**config.mk**
```make
export PLATFORM = ihp-sg13g2
export DESIGN_NAME = rmst_in_fm_ctrl_flat
export DESIGN_NICKNAME = d
export VERILOG_FILES = /design/src/rtl/rmst_in_fm_ctrl_if.sv /design/src/rtl/rmst_in_fm_ctrl.sv /design/src/flat_wrapper.sv
export SDC_FILE = /design/constraint.sdc
export NUM_CORES = 1
export LEC_CHECK = 0
export BUFFER_PORTS_ARGS = -buffer_cell sg13g2_buf_2
export CAP_MARGIN = 20
export CORE_MARGIN = 20
export CORE_UTILIZATION = 28
export CTS_CLUSTER_SIZE = 6
export DETAILED_ROUTE_END_ITERATION = 7
export GPL_ROUTABILITY_DRIVEN = 0
export HOLD_SLACK_MARGIN = 0.03
export PLACE_DENSITY_LB_ADDON = 0.08
export SLEW_MARGIN = 20
export SYNTH_ARGS = -nofsm -noshare
export SYNTH_HDL_FRONTEND = slang
export SYNTH_SLANG_ARGS = --single-unit
```
**constraint.sdc**
```tcl
create_clock -name clk -period 3.56 [get_ports clk]
set_clock_uncertainty 0.1 [all_clocks]
set_input_delay 0.534 -clock clk [delete_from_list [all_inputs] [get_ports clk]]
set_output_delay 0.534 -clock clk [all_outputs]
set_load 0.01 [all_outputs]
```
**src/rtl/rmst_in_fm_ctrl_if.sv**
```systemverilog
// -----------------------------------------------------------------------------
// rmst_in_fm_ctrl_if
// Control bundle between the input-FM load controller and its surroundings
// (load sequencer, Avalon read master, load FIFO).
//   master : the controller side (rmst_in_fm_ctrl)
//   slave  : sequencer / read master / FIFO side
// Signals
//   load_start            tile fetch request pulse
//   load_done             tile fetch complete pulse
//   tile_base_n/row/col   tile origin (channel, row, col)
//   param_raddr           burst start byte address
//   param_iolen           burst length in words
//   load_trans_start      burst start pulse to the read master
//   load_trans_done       burst finished pulse from the read master
//   load_fifo_almost_full FIFO cannot take another full row burst
// -----------------------------------------------------------------------------
interface rmst_in_fm_ctrl_if #(
  parameter int CW  = 16,
  parameter int XAW = 32
) ();
  logic           load_start;
  logic           load_done;
  logic [CW-1:0]  tile_base_n;
  logic [CW-1:0]  tile_base_row;
  logic [CW-1:0]  tile_base_col;
  logic [XAW-1:0] param_raddr;
  logic [CW-1:0]  param_iolen;
  logic           load_trans_start;
  logic           load_trans_done;
  logic           load_fifo_almost_full;

  modport master (
    input  load_start, tile_base_n, tile_base_row, tile_base_col,
           load_trans_done, load_fifo_almost_full,
    output load_done, param_raddr, param_iolen, load_trans_start
  );

  modport slave (
    output load_start, tile_base_n, tile_base_row, tile_base_col,
           load_trans_done, load_fifo_almost_full,
    input  load_done, param_raddr, param_iolen, load_trans_start
  );
endinterface

```
**src/rtl/rmst_in_fm_ctrl.sv**
```systemverilog
// -----------------------------------------------------------------------------
// rmst_in_fm_ctrl
// Drives the Avalon read master that fetches one input feature-map tile
// (Tn channels x Tr rows x Tc cols) from DDR into the load FIFO. One row burst
// is issued per (channel, row) pair, rows of a channel first, then the next
// channel. The tile is clipped at the N/R/C borders and FIFO back-pressure is
// honoured between bursts (never inside one).
// Ports
//   clk  : clock
//   rst  : asynchronous active-high reset
//   bus  : rmst_in_fm_ctrl_if.master (start/done handshake, tile origin,
//          burst parameters, burst start/done, FIFO almost-full)
// -----------------------------------------------------------------------------
module rmst_in_fm_ctrl #(
  parameter int AW         = 12,  // internal mem addr width, not used by this block
  parameter int CW         = 16,
  parameter int DW         = 32,
  parameter int XAW        = 32,
  parameter int XDW        = 128,
  parameter int N          = 32,
  parameter int R          = 64,
  parameter int C          = 32,
  parameter int K          = 3,
  parameter int S          = 1,
  parameter int Tn         = 16,
  parameter int Tr         = 64,
  parameter int Tc         = 16,
  parameter int IN_FM_BASE = 0
) (
  input  logic             clk,
  input  logic             rst,
  rmst_in_fm_ctrl_if.master bus
);

  if (AW < 1 || DW < 1 || XDW % DW != 0 || K < 1 || S < 1 || CW < 2 || XAW < 3)
  begin : g_param_check
    $error("rmst_in_fm_ctrl: inconsistent parameters");
  end

  localparam logic [CW-1:0]  N_B     = CW'(N);
  localparam logic [CW-1:0]  R_B     = CW'(R);
  localparam logic [CW-1:0]  C_B     = CW'(C);
  localparam logic [CW-1:0]  TN_B    = CW'(Tn);
  localparam logic [CW-1:0]  TR_B    = CW'(Tr);
  localparam logic [CW-1:0]  TC_B    = CW'(Tc);
  localparam logic [XAW-1:0] RC_X    = XAW'(R * C);
  localparam logic [XAW-1:0] C_X     = XAW'(C);
  localparam logic [XAW-1:0] BASE_X  = XAW'(IN_FM_BASE);

  typedef enum logic [2:0] {
    S_IDLE,
    S_WAIT,
    S_CONFIG,
    S_TRANS,
    S_DONE
  } state_t;

  state_t         state, state_nxt;

  logic [CW-1:0]  base_n, base_row, base_col;
  logic [CW-1:0]  n_len, row_len, col_len;
  logic [CW-1:0]  tn, tr;
  logic           last;
  logic [XAW-1:0] raddr_q;
  logic [CW-1:0]  iolen_q;
  logic           trans_start_q, done_q;
  logic           trans_start_d, done_d;

  // Length of the tile along one axis, clipped at the feature-map border.
  function automatic logic [CW-1:0] clip_len(input logic [CW-1:0] base,
                                             input logic [CW-1:0] bound,
                                             input logic [CW-1:0] tile);
    logic [CW-1:0] rem;
    if (base >= bound) return '0;
    rem = bound - base;
    return (rem < tile) ? rem : tile;
  endfunction

  logic [CW-1:0]  n_len_in, row_len_in, col_len_in;
  logic           zero_len, start_ok, step, row_end, tile_end;
  logic [XAW-1:0] word_addr;

  assign n_len_in   = clip_len(bus.tile_base_n,   N_B, TN_B);
  assign row_len_in = clip_len(bus.tile_base_row, R_B, TR_B);
  assign col_len_in = clip_len(bus.tile_base_col, C_B, TC_B);
  assign zero_len   = (n_len_in == '0) || (row_len_in == '0) || (col_len_in == '0);

  assign start_ok = (state == S_IDLE) && bus.load_start;
  assign step     = (state == S_TRANS) && bus.load_trans_done;
  assign row_end  = (tr == row_len - CW'(1));
  assign tile_end = row_end && (tn == n_len - CW'(1));

  // Word address of the current row; widened to XAW before any arithmetic so
  // the channel*R*C product cannot wrap at CW bits.
  assign word_addr = BASE_X
                   + (XAW'(base_n)   + XAW'(tn)) * RC_X
                   + (XAW'(base_row) + XAW'(tr)) * C_X
                   + XAW'(base_col);

  // ---------------------------------------------------------------------------
  // State register
  // ---------------------------------------------------------------------------
  // NOTE: sequential state is updated with non-blocking assignments so every
  // flop samples pre-edge values regardless of process ordering.
  always_ff @(posedge clk or posedge rst) begin
    if (rst) state <= S_IDLE;
    else     state <= state_nxt;
  end

  // ---------------------------------------------------------------------------
  // Next-state logic
  // ---------------------------------------------------------------------------
  // NOTE: state_nxt gets a default before the case so no path leaves it
  // unassigned, which would otherwise infer a latch.
  always_comb begin
    state_nxt = state;
    unique case (state)
      S_IDLE:   if (bus.load_start) state_nxt = zero_len ? S_DONE : S_WAIT;
      S_WAIT:   if (!bus.load_fifo_almost_full) state_nxt = S_CONFIG;
      S_CONFIG: state_nxt = S_TRANS;
      S_TRANS:  if (bus.load_trans_done) state_nxt = S_DONE;
      S_DONE:   state_nxt = last ? S_IDLE : S_WAIT;
      default:  state_nxt = S_IDLE;
    endcase
  end

  // ---------------------------------------------------------------------------
  // Output decode (registered below so both pulses are glitch-free)
  // ---------------------------------------------------------------------------
  always_comb begin
    trans_start_d = (state == S_CONFIG);
    done_d        = (state == S_DONE) && last;
  end

  always_ff @(posedge clk or posedge rst) begin
    if (rst) begin
      trans_start_q <= 1'b0;
      done_q        <= 1'b0;
    end else begin
      trans_start_q <= trans_start_d;
      done_q        <= done_d;
    end
  end

  // ---------------------------------------------------------------------------
  // Tile bookkeeping and burst parameters
  // ---------------------------------------------------------------------------
  always_ff @(posedge clk or posedge rst) begin
    if (rst) begin
      base_n   <= '0;
      base_row <= '0;
      base_col <= '0;
      n_len    <= '0;
      row_len  <= '0;
      col_len  <= '0;
      tn       <= '0;
      tr       <= '0;
      last     <= 1'b0;
      raddr_q  <= '0;
      iolen_q  <= '0;
    end else begin
      if (start_ok) begin
        base_n   <= bus.tile_base_n;
        base_row <= bus.tile_base_row;
        base_col <= bus.tile_base_col;
        n_len    <= n_len_in;
        row_len  <= row_len_in;
        col_len  <= col_len_in;
        tn       <= '0;
        tr       <= '0;
        // An empty tile goes straight to DONE and must finish there.
        last     <= zero_len;
      end else if (step) begin
        if (row_end) begin
          tr <= '0;
          tn <= tn + CW'(1);
        end else begin
          tr <= tr + CW'(1);
        end
        if (tile_end) last <= 1'b1;
      end else if (done_d) begin
        last <= 1'b0;
      end

      // Burst parameters are captured once per burst and held until the next.
      if (state == S_CONFIG) begin
        raddr_q <= word_addr << 2;
        iolen_q <= col_len;
      end
    end
  end

  assign bus.param_raddr      = raddr_q;
  assign bus.param_iolen      = iolen_q;
  assign bus.load_trans_start = trans_start_q;
  assign bus.load_done        = done_q;

endmodule
```
**src/flat_wrapper.sv**
```systemverilog
// flat-port wrapper written by rule: the top's interface ports become plain ports
module rmst_in_fm_ctrl_flat 
#(
  parameter int AW         = 12,                                                    
  parameter int CW         = 16,
  parameter int DW         = 32,
  parameter int XAW        = 32,
  parameter int XDW        = 128,
  parameter int N          = 32,
  parameter int R          = 64,
  parameter int C          = 32,
  parameter int K          = 3,
  parameter int S          = 1,
  parameter int Tn         = 16,
  parameter int Tr         = 64,
  parameter int Tc         = 16,
  parameter int IN_FM_BASE = 0
)
  (clk, rst, bus_load_start, bus_tile_base_n, bus_tile_base_row, bus_tile_base_col, bus_load_trans_done, bus_load_fifo_almost_full, bus_load_done, bus_param_raddr, bus_param_iolen, bus_load_trans_start);
  rmst_in_fm_ctrl_if #(.CW(CW), .XAW(XAW)) bus_i ();
  input  logic clk;
  input  logic rst;
  input wire logic [$bits(bus_i.load_start)-1:0] bus_load_start;
  input wire logic [$bits(bus_i.tile_base_n)-1:0] bus_tile_base_n;
  input wire logic [$bits(bus_i.tile_base_row)-1:0] bus_tile_base_row;
  input wire logic [$bits(bus_i.tile_base_col)-1:0] bus_tile_base_col;
  input wire logic [$bits(bus_i.load_trans_done)-1:0] bus_load_trans_done;
  input wire logic [$bits(bus_i.load_fifo_almost_full)-1:0] bus_load_fifo_almost_full;
  output wire logic [$bits(bus_i.load_done)-1:0] bus_load_done;
  output wire logic [$bits(bus_i.param_raddr)-1:0] bus_param_raddr;
  output wire logic [$bits(bus_i.param_iolen)-1:0] bus_param_iolen;
  output wire logic [$bits(bus_i.load_trans_start)-1:0] bus_load_trans_start;
  assign bus_i.load_start = bus_load_start;
  assign bus_i.tile_base_n = bus_tile_base_n;
  assign bus_i.tile_base_row = bus_tile_base_row;
  assign bus_i.tile_base_col = bus_tile_base_col;
  assign bus_i.load_trans_done = bus_load_trans_done;
  assign bus_i.load_fifo_almost_full = bus_load_fifo_almost_full;
  assign bus_load_done = bus_i.load_done;
  assign bus_param_raddr = bus_i.param_raddr;
  assign bus_param_iolen = bus_i.param_iolen;
  assign bus_load_trans_start = bus_i.load_trans_start;
  rmst_in_fm_ctrl #(.AW(AW), .CW(CW), .DW(DW), .XAW(XAW), .XDW(XDW), .N(N), .R(R), .C(C), .K(K), .S(S), .Tn(Tn), .Tr(Tr), .Tc(Tc), .IN_FM_BASE(IN_FM_BASE)) u_core (.clk(clk), .rst(rst), .bus(bus_i));
endmodule
```
==> impl_metrics.yaml, run 1 <==
placed_design:
  dpl.hpwl_um: 32900
  placed_area_um2: 18600
  io_buffers: 88
  dp.cells: 1330
  dp_slack_ns: 0.389
yosys:
  syn_area_um2: 18000
  synth_top_area_share_pct: 37.2
  synth.avg_cell_area_um2: 14.4
  synth-main-ff-cell: "dfrbpq_1"
  synthTopCellsByCount: "137 x dfrbpq_1, 135 x o21ai_1, 120 x nand2_1, 113 x nor2_1"
  yosysMostFrequentCell: "dfrbpq_1"
  ys_types: 35
  synth_cells: 1255
  synth_largest_area_cell: "dfrbpq_1"
  ys_ff_latch: 137
  ys_seq_area_share_pct: 37.2
  synthTopCellsByArea: "dfrbpq_1 37%, xnor2_1 7.4%, o21ai_1 6.8%, mux2_1 5.8%, nand2_1 4.8%"
  yosysWarnings: 1
sta:
  drv_fanout: 1
  setup_slack_ns: 0.449
  worstMarginPinSlew_ns: 0.518
  fin_hold_ws_ns: 0.177
  finalSetupViolations: 0
  clock.fmax_ghz: 0.321
  hold_viol_final: 0
  period_share_pct: 87.4
  setup_tns_ns: 0
  period_needed_ns: 3.11
  slew_headroom_pct: 79.3
  slew_violations: 0
  rsz0062_at_grt: "false"
floorplan:
  die_w_um: 294
  start_util_pct: 28.5
  tap_cells: 0
  rows: 66
  die_area_um2: 86300
  boundaryPins: 103
  die_height_um: 294
  core_um2: 63200
finish:
  drive_above_1_share_pct: 10.7
  area_delta_synth_final_pct: 11.9
  num_antenna_cells: 0
  final_cells: 1388
  final_area_um2: 20200
  finish.utilization_pct: 31.9
  final_nets: 1434
cts:
  cts_max_level: 5
  cts_tree: "built"
  cts_setup_buffers: 0
  ctsResizeCount: 0
  hold_buffers: 0
  cts_buffer_depth: 3
  clkTransAtPathRegs_ns: 0.03
  cts_made_buffers: 49
  cts_root_buffer: "buf_8"
  cts_sinks: 137
  insertion_delay_ns: 0.38
drt:
  via_count: 8795
  wl_per_cell_um: 29.4
  viasPerCell: 6.34
  drt-pass1-iter-count: 6
  drcViolationCount: 0
  postRouteAntennaNets: 0
  drtIter0Drc: 266
  postRouteWirelength_um: 40900
critical_path:
  crit_start: "u_core.tr[6]"
  cp.required_ns: 3.72
  critPathLaunchType: "register"
  critPathMaxFanout: 7
  worstPathArrival_ns: 3.27
  end_kind: "register"
  r2r-start: "u_core.tr[6]"
  setup.worst_path.class: "register to register"
pwr:
  power_mw: 7.78
  power.density_nw_per_um2: 386
  p_leak_nw: 2780
  vdd_drop_max_v: 0.00732
grt:
  grt_usage_pct: 6.31
  grt-ovfl-total: 0
  grt_max_degree: 17
  grt_pass1_wl_um: 62500
  grt_pass1_vias: 9333
  antenna_found_initial: 0
run:
  timing.max_cap.violations: 0
hold_path:
  worstHoldStart: "u_core.bus.param_raddr[20]"
  min_path_type: "register to register"
run_status:
  violations: "fanout limit"
  status: "finished with violations"
==> cells by family after synthesis <==
group | after synthesis | synth area share [%]
multiplexers | 58 | 5.84
AND/OR/NAND/NOR | 519 | 25.5
AO/OA/AOI/OAI | 268 | 15.2
other | 1 | 0.0403
XOR/XNOR | 124 | 9.99
flip-flops | 137 | 37.2
buffers and inverters | 148 | 6.20
==> final timing paths <==
check                      slack (ns)  depth (start not counted)                    endpoint
min in group asynchronous        0.49                          2            u_core.base_n[7]
setup reg to reg                 0.45                         16  u_core.bus.param_raddr[29]
setup / recovery                 0.45                         16  u_core.bus.param_raddr[29]
hold / removal                   0.18                          2  u_core.bus.param_raddr[20]
hold reg to reg                  0.18                          2  u_core.bus.param_raddr[20]
max in group asynchronous        2.09                          5                u_core.tn[1]
==> power breakdown <==
| part | internal [mW] | total [mW] | switching (mW) |
|---|---|---|---|
| Combinational | 1.24 | 2.84 | 1.59 |
| Sequential | 2.71 | 3.00 | 0.290 |
| Clock | 1.34 | 1.94 | 0.596 |
==> routing by layer <==
metal	up-vias	routed length (µm)	GRT usage (%)
Metal1	4665	-	-
Metal2	4043	20400	14.3
Metal3	85	19800	11.2
Metal4	2	667	0
Metal5	-	1	0
==> sequential cells by signal, indices dropped and copies added, names as in the netlist <==
register,cells
u_core.bus.param_raddr,29
u_core.bus.load_trans_start,1
u_core.last,1
u_core.row_len,7
u_core.state,3
u_core.base_n,16
u_core.tn,16
u_core.tr,16
u_core.col_len,5
u_core.bus.load_done,1
u_core.base_row,16
u_core.base_col,16
u_core.n_len,5
u_core.bus.param_iolen,5
==> worst max-delay path, cell delays in order, from the launching register on <==
cell	delay [ns]
dfrbpq_1	0.25
xnor2_1	0.29
nor4_2	0.12
and2_1	0.09
a221oi_1	0.36
buf_1	0.19
nor3_2	0.08
o21ai_1	0.09
nand3b_1	0.15
xnor2_1	0.24
a221oi_1	0.15
nor3_1	0.15
o21ai_1	0.12
a221oi_1	0.25
and2_1	0.16
a221oi_1	0.08
a21o_1	0.13
==> placed cells by master (no fill, tap or decap), types with 14 or more instances in the layout <==
cell type	n
dfrbpq_1	137
o21ai_1	135
nand2_1	120
nor2_1	113
xnor2_1	92
buf_2	90
buf_1	82
mux2_1	58
a21oi_1	51
inv_1	47
nor3_1	45
and2_1	45
nand3_1	38
buf_8	33
xor2_1	32
a221oi_1	31
nand2b_1	30
a22oi_1	30
or2_1	25
nor4_1	22
a21o_1	20
buf_16	16
and3_1	15
nor2b_1	14
tielo	14
==> layout make-up <==
class                      instances  area (µm²)
sequential                       137        6710
inverter                          38         207
multi-input combinational        969       10200
clock buffer                      49        1500
clock inverter                     9        49.0
fill                            4259       43100
timing repair buffer             172        1410
tie                               14         102
Note: power is estimated with default switching activity, not from simulation.
==> inputs of run 2 (changes only) <==
- PLACE_DENSITY: unset -> 0.49
- PLACE_DENSITY_LB_ADDON: 0.08 -> unset
- SETUP_SLACK_MARGIN: unset -> 0.15
- clock period: 3.56 -> 3.6 ns (I/O delays scaled with it)
==> run 2 against run 1 <==
The flow still finishes with violations (fanout limit). Flip-flop and latch count unchanged. Largest power group unchanged. Sequential power about the same. Critical path depth unchanged. Worst hold slack got worse by 0.00094 ns. Critical path type unchanged. Setup slack improved by 0.0086 ns. Clock power about the same.
==> impl_metrics.yaml, run 2 (synthesis results as in run 1) <==
grt:
  antenna_found_initial: 0
  grt_pass1_vias: 9008
  grt_pass1_wl_um: 59900
  grt_max_degree: 17
  grt_usage_pct: 5.95
  grt-ovfl-total: 0
cts:
  cts_tree: "built"
  cts_made_buffers: 49
  cts_root_buffer: "buf_8"
  cts_sinks: 137
  ctsResizeCount: 0
  insertion_delay_ns: 0.38
  hold_buffers: 0
  cts_setup_buffers: 0
  cts_buffer_depth: 3
  clkTransAtPathRegs_ns: 0.03
  cts_max_level: 5
critical_path:
  rrSetupSlack_ns: 0.46
  r2r-start: "u_core.tr[6]"
  cp.required_ns: 3.76
  slowest_stage: "xnor2_1"
  setup.worst_path.class: "register to register"
  cpMostUsedCell: "a221oi_1"
  r2r_cells: 16
  cp_cell_sequence: "xnor2_1 -> nor4_2 -> and2_1 -> a221oi_1 -> buf_1 -> a21o_1 -> and3_1 -> xnor2_1 -> and3_1 -> a221oi_1 -> nor3_2 -> o21ai_1 -> a221oi_1 -> and2_1 -> a221oi_1 -> a21o_1"
  critPathLaunchType: "register"
  r2r_end: "u_core.bus.param_raddr[29]"
  max_stage_delay_ns: 0.30
  end_kind: "register"
  worstPathArrival_ns: 3.30
  critPathMaxFanout: 8
sta:
  finalSetupViolations: 0
  hold_viol_final: 0
  drv_fanout: 1
  worstMarginPinSlew_ns: 0.512
  period_share_pct: 87.3
  fin_hold_ws_ns: 0.176
  rsz0062_at_grt: "false"
  slew_headroom_pct: 79.6
  clock.fmax_ghz: 0.318
  setup_tns_ns: 0
  slew_violations: 0
  period_needed_ns: 3.14
placed_design:
  dp.cells: 1325
  dpl.hpwl_um: 31300
  io_buffers: 88
finish:
  num_antenna_cells: 0
  final_cell_mix: "137 x dfrbpq_1, 135 x o21ai_1, 120 x nand2_1, 113 x nor2_1, 92 x xnor2_1"
  final_common_cell: "dfrbpq_1"
  drive_above_1_share_pct: 10.6
  fill_cells: 4187
  final_nets: 1429
  area_delta_synth_final_pct: 11.7
  largest_register_ffs: 29
  finish.utilization_pct: 31.8
  final_cells: 1383
pwr:
  p_clk_share_pct: 25.0
  p_leak_nw: 2800
  power_frac_seq_pct: 38.7
  power.density_nw_per_um2: 381
  vdd_drop_max_v: 0.0266
  power_frac_comb_pct: 36.3
  switchingPower_mw: 2.43
  switching_share_pct: 31.7
  power.internal_mw: 5.24
floorplan:
  boundaryPins: 103
  die_w_um: 294
  die_height_um: 294
  core_um2: 63200
  die_area_um2: 86300
  start_util_pct: 28.5
  tap_cells: 0
  rows: 66
run_status:
  status: "finished with violations"
  violations: "fanout limit"
drt:
  route.metal4.wl_um: 522
  postRouteWirelength_um: 39300
  drtIter0Drc: 419
  drt-pass1-iter-count: 4
  postRouteAntennaNets: 0
  wl_per_cell_um: 28.4
  drt-metal2-wl_um: 20100
  via_count: 8743
  viasPerCell: 6.32
  wl_metal3_um: 18600
  drcViolationCount: 0
run:
  timing.max_cap.violations: 0
hold_path:
  worstHoldStart: "u_core.bus.param_raddr[21]"
  whs_endpoint: "u_core.bus.param_raddr[21]"
  hold_depth: 2
  min_path_type: "register to register"
run 2: final cells by class:
type,count,area [µm²],share of cell area [%]
Clock buffer,49,1500,7.47
Clock inverter,9,49.0,0.243
Inverter,38,207,1.03
Multi-Input combinational cell,969,10200,50.6
Sequential cell,137,6710,33.3
Tie cell,14,102,0.505
Timing Repair Buffer,167,1370,6.81
run 2: critical path: cells and delay by family, from the launching register on:
| kind | cells | cell delay [ns] |
|---|---|---|
| AOI/OAI and AO/OA | 7 | 1.12 |
| and+or+nand+nor | 6 | 0.84 |
| DFF | 1 | 0.25 |
| buffers and inverters | 1 | 0.22 |
| xor gates and xnor gates | 2 | 0.51 |
run 2: worst max path at each step:
stage / endpoint / slack, ns / depth (start not counted) / start
after floorplan: u_core.base_col[0] / 0.41 / 1 / rst
after global placement: u_core.bus.param_raddr[29] / 0.54 / 16 / u_core.tr[3]
after detailed placement: u_core.bus.param_raddr[29] / 0.43 / 16 / u_core.tr[6]
after CTS: u_core.bus.param_raddr[29] / 0.43 / 16 / u_core.tr[6]
after global routing: u_core.bus.param_raddr[29] / 0.20 / 16 / u_core.tn[0]
final: u_core.bus.param_raddr[29] / 0.46 / 16 / u_core.tr[6]
run 2: power by group through the flow:
stage / Sequential, mW / Clock, mW / Combinational (mW)
finish: 2.97 / 1.91 / 2.79
global route: 3.02 / 2.02 / 3.11
CTS: 2.98 / 1.94 / 2.81
detailed placement: 2.99 / 0 / 2.81
global placement: 2.99 / 0 / 2.79
floorplan: 2.87 / 0 / 2.28
run 2: routing by layer:
layer   global-route usage [%]  part of all wire (%)  vias to the layer above
Metal3                    10.4                    47                      100
Metal2                    13.7                    51                     3981
Metal5                       0                 0.074                        -
Metal4                       0                   1.3                        6
Metal1                       -                     -                     4656
run 2: per-stage QoR:
stage	instance area [µm²]	worst slack, ns	total power [mW]
final	20100	0.457	7.67
after global routing	20100	0.201	8.15
after CTS	20100	0.427	7.73
after detailed placement	18600	0.433	5.80
after global placement	18600	0.540	5.77
after floorplan	18100	0.413	5.15
==> inputs of run 3 (changes only) <==
- ABC_AREA: unset -> 1
- PLACE_DENSITY: 0.49 -> 0.5
==> run 3 against run 2 <==
The flow still finishes with violations (fanout limit). First-iteration DRC count shrank 35%. Sequential share of layout area grew 3.8 points. Routed wire length shrank 17%. Non-clock buffer count shrank 23. Flip-flop and latch count is the same. Highest routed layer is now Metal4.
==> impl_metrics.yaml, run 3 <==
finish:
  area_delta_synth_final_pct: 16.3
  largest_register_ffs: 29
  drive_above_1_share_pct: 11.4
  final_area_um2: 18100
  final_common_cell: "nand2_1"
  final_cell_mix: "304 x nand2_1, 182 x inv_1, 137 x dfrbpq_1, 97 x o21ai_1"
  num_antenna_cells: 0
  final_nets: 1407
critical_path:
  crit_start: "u_core.tr[0]"
  end_kind: "register"
  worstPathArrival_ns: 3.19
  r2r-start: "u_core.tr[0]"
  setup.worst_path.class: "register to register"
  critPathMaxFanout: 6
  critPathLaunchType: "register"
  cp.required_ns: 3.75
yosys:
  syn_area_um2: 15500
  synthTopCellsByCount: "304 x nand2_1, 173 x inv_1, 137 x dfrbpq_1, 97 x o21ai_1, 88 x nor2_1"
  yosysWarnings: 1
  ys_types: 31
  synth-main-ff-cell: "dfrbpq_1"
  synthTopCellsByArea: "dfrbpq_1 43%, nand2_1 14%, inv_1 6.1%, o21ai_1 5.7%, nand3_1 4.8%"
  synth_largest_area_cell: "dfrbpq_1"
  synth_cells: 1187
  synth_top_area_share_pct: 43.2
  ys_seq_area_share_pct: 43.2
  yosysMostFrequentCell: "nand2_1"
  synth-xor-area-share_pct: 5.99
  synth_comb_area_leader: "simple AND/OR/NAND/NOR gates"
  synth-simple-area-share_pct: 31.5
  synth_compound_gate_area_share_pct: 9.45
  synth.avg_cell_area_um2: 13.1
  synthMuxAreaShare_pct: 1.64
  ys_ff_latch: 137
grt:
  grt_usage_pct: 5.72
  grt-ovfl-total: 0
  antenna_found_initial: 0
  grt_max_degree: 17
  grt_pass1_wl_um: 50600
  grt_pass1_vias: 7904
sta:
  setup_tns_ns: 0
  hold_viol_final: 0
  rsz0062_at_grt: "false"
  slew_violations: 0
  clock.fmax_ghz: 0.329
  slew_headroom_pct: 80.1
  finalSetupViolations: 0
  worstMarginPinSlew_ns: 0.500
  period_share_pct: 84.4
  period_needed_ns: 3.04
  drv_fanout: 1
cts:
  cts_tree: "built"
  ctsResizeCount: 0
  cts_setup_buffers: 0
  cts_max_level: 5
  insertion_delay_ns: 0.37
  hold_buffers: 0
  clkTransAtPathRegs_ns: 0.03
  cts_buffer_depth: 3
  cts_made_buffers: 49
  cts_root_buffer: "buf_8"
  cts_sinks: 137
placed_design:
  placed_area_um2: 16500
  dpl.hpwl_um: 26400
  io_buffers: 88
drt:
  drcViolationCount: 0
  drt-pass1-iter-count: 5
  viasPerCell: 5.57
  wl_metal3_um: 15700
  via_count: 7578
  drtIter0Drc: 272
  postRouteAntennaNets: 0
  wl_per_cell_um: 23.9
  postRouteWirelength_um: 32500
  drt-metal2-wl_um: 16400
  route.metal4.wl_um: 435
floorplan:
  die_area_um2: 75900
  core_um2: 54200
  start_util_pct: 28.6
  boundaryPins: 103
  tap_cells: 0
  die_height_um: 275
  rows: 61
  die_w_um: 275
run_status:
  status: "finished with violations"
  violations: "fanout limit"
hold_path:
  worstHoldStart: "u_core.bus.param_raddr[4]"
  min_path_type: "register to register"
run:
  timing.max_cap.violations: 0
pwr:
  vdd_drop_max_v: 0.0439
  p_leak_nw: 2340
  power.density_nw_per_um2: 484
## run 3: cell types whose count changed in the layout (fill, tap and decap cells not counted), sizes merged, moves of 26 or more
cell	before	now
o21ai	135	97
a22oi	30	4
xnor2	92	41
nand2	121	317
and2	45	3
a221oi	31	5
inv	47	182
nand3	38	82
mux2	58	14
nor2	115	89
nor3	48	18
## run 3: final cells by class
cell class                      count  area, µm²
Multi-Input combinational cell    835       7540
Timing Repair Buffer              144       1200
Sequential cell                   137       6710
Clock inverter                      9       49.0
Tie cell                           14        102
Inverter                          173        942
Fill cell                        3634      36200
Clock buffer                       49       1500
## run 3: per-stage QoR
step	setup WS [ns]	utilization, %	instances	power, mW	hold slack [ns]
after floorplan	0.413	-	1200	6.00	0.168
after global placement	0.646	30.4	1303	6.86	0.178
after detailed placement	0.564	30.4	1303	6.90	0.182
after CTS	0.554	33.3	1361	8.84	0.190
after global routing	0.173	33.3	1361	9.49	0.203
final	0.561	33.3	1361	8.74	0.184
## run 3: report_power, final
part	internal, mW	switching [mW]
registers	2.85	0.239
logic	1.53	2.20
clock network	1.32	0.590
## run 3: critical path, stage by stage (launching register included)
cell      delay, ns
dfrbpq_1       0.22
nand2_2        0.09
o21ai_1        0.19
nand2_2        0.08
nand3_1        0.06
nand3_1        0.14
nand2_2        0.06
nand3_1        0.17
nand2b_2       0.07
nand3_1        0.14
nand2_2        0.06
nand3_1        0.13
nand3_1        0.08
nand3_1        0.16
nand2b_2       0.06
nand2_1        0.05
nand2_1        0.05
nand3_1        0.18
nand2_2        0.08
xnor2_1        0.12
nand4_1        0.16
nand2_2        0.07
nand2_2        0.05
nand2_2        0.07
nand4_1        0.15
nand3_1        0.08
nand2_1        0.05
## run 3: logic make-up after synthesis
family,after synthesis
buffers and inverters,214
other,1
muxes,14
and+or+nand+nor,600
AOI/OAI and AO/OA,157
xor gates and xnor gates,64
DFF,137
## run 3: metal layers
layer   up-vias  global-route usage [%]  part of all wire (%)
Metal4        0                  0.0451                   1.3
Metal1     4215                       -                     -
Metal3       61                    10.1                    48
Metal5        -                       0                     0
Metal2     3302                    13.0                    50
## run 3: final timing paths
check                                             end  slack [ns]  cells past startpoint
max                        u_core.bus.param_raddr[29]        0.56                     26
min                         u_core.bus.param_raddr[4]        0.18                      2
max reg2reg                u_core.bus.param_raddr[29]        0.56                     26
min reg2reg                 u_core.bus.param_raddr[4]        0.18                      2
max in group asynchronous             u_core.state[0]        2.09                      6
min in group asynchronous           u_core.base_n[14]        0.60                      3
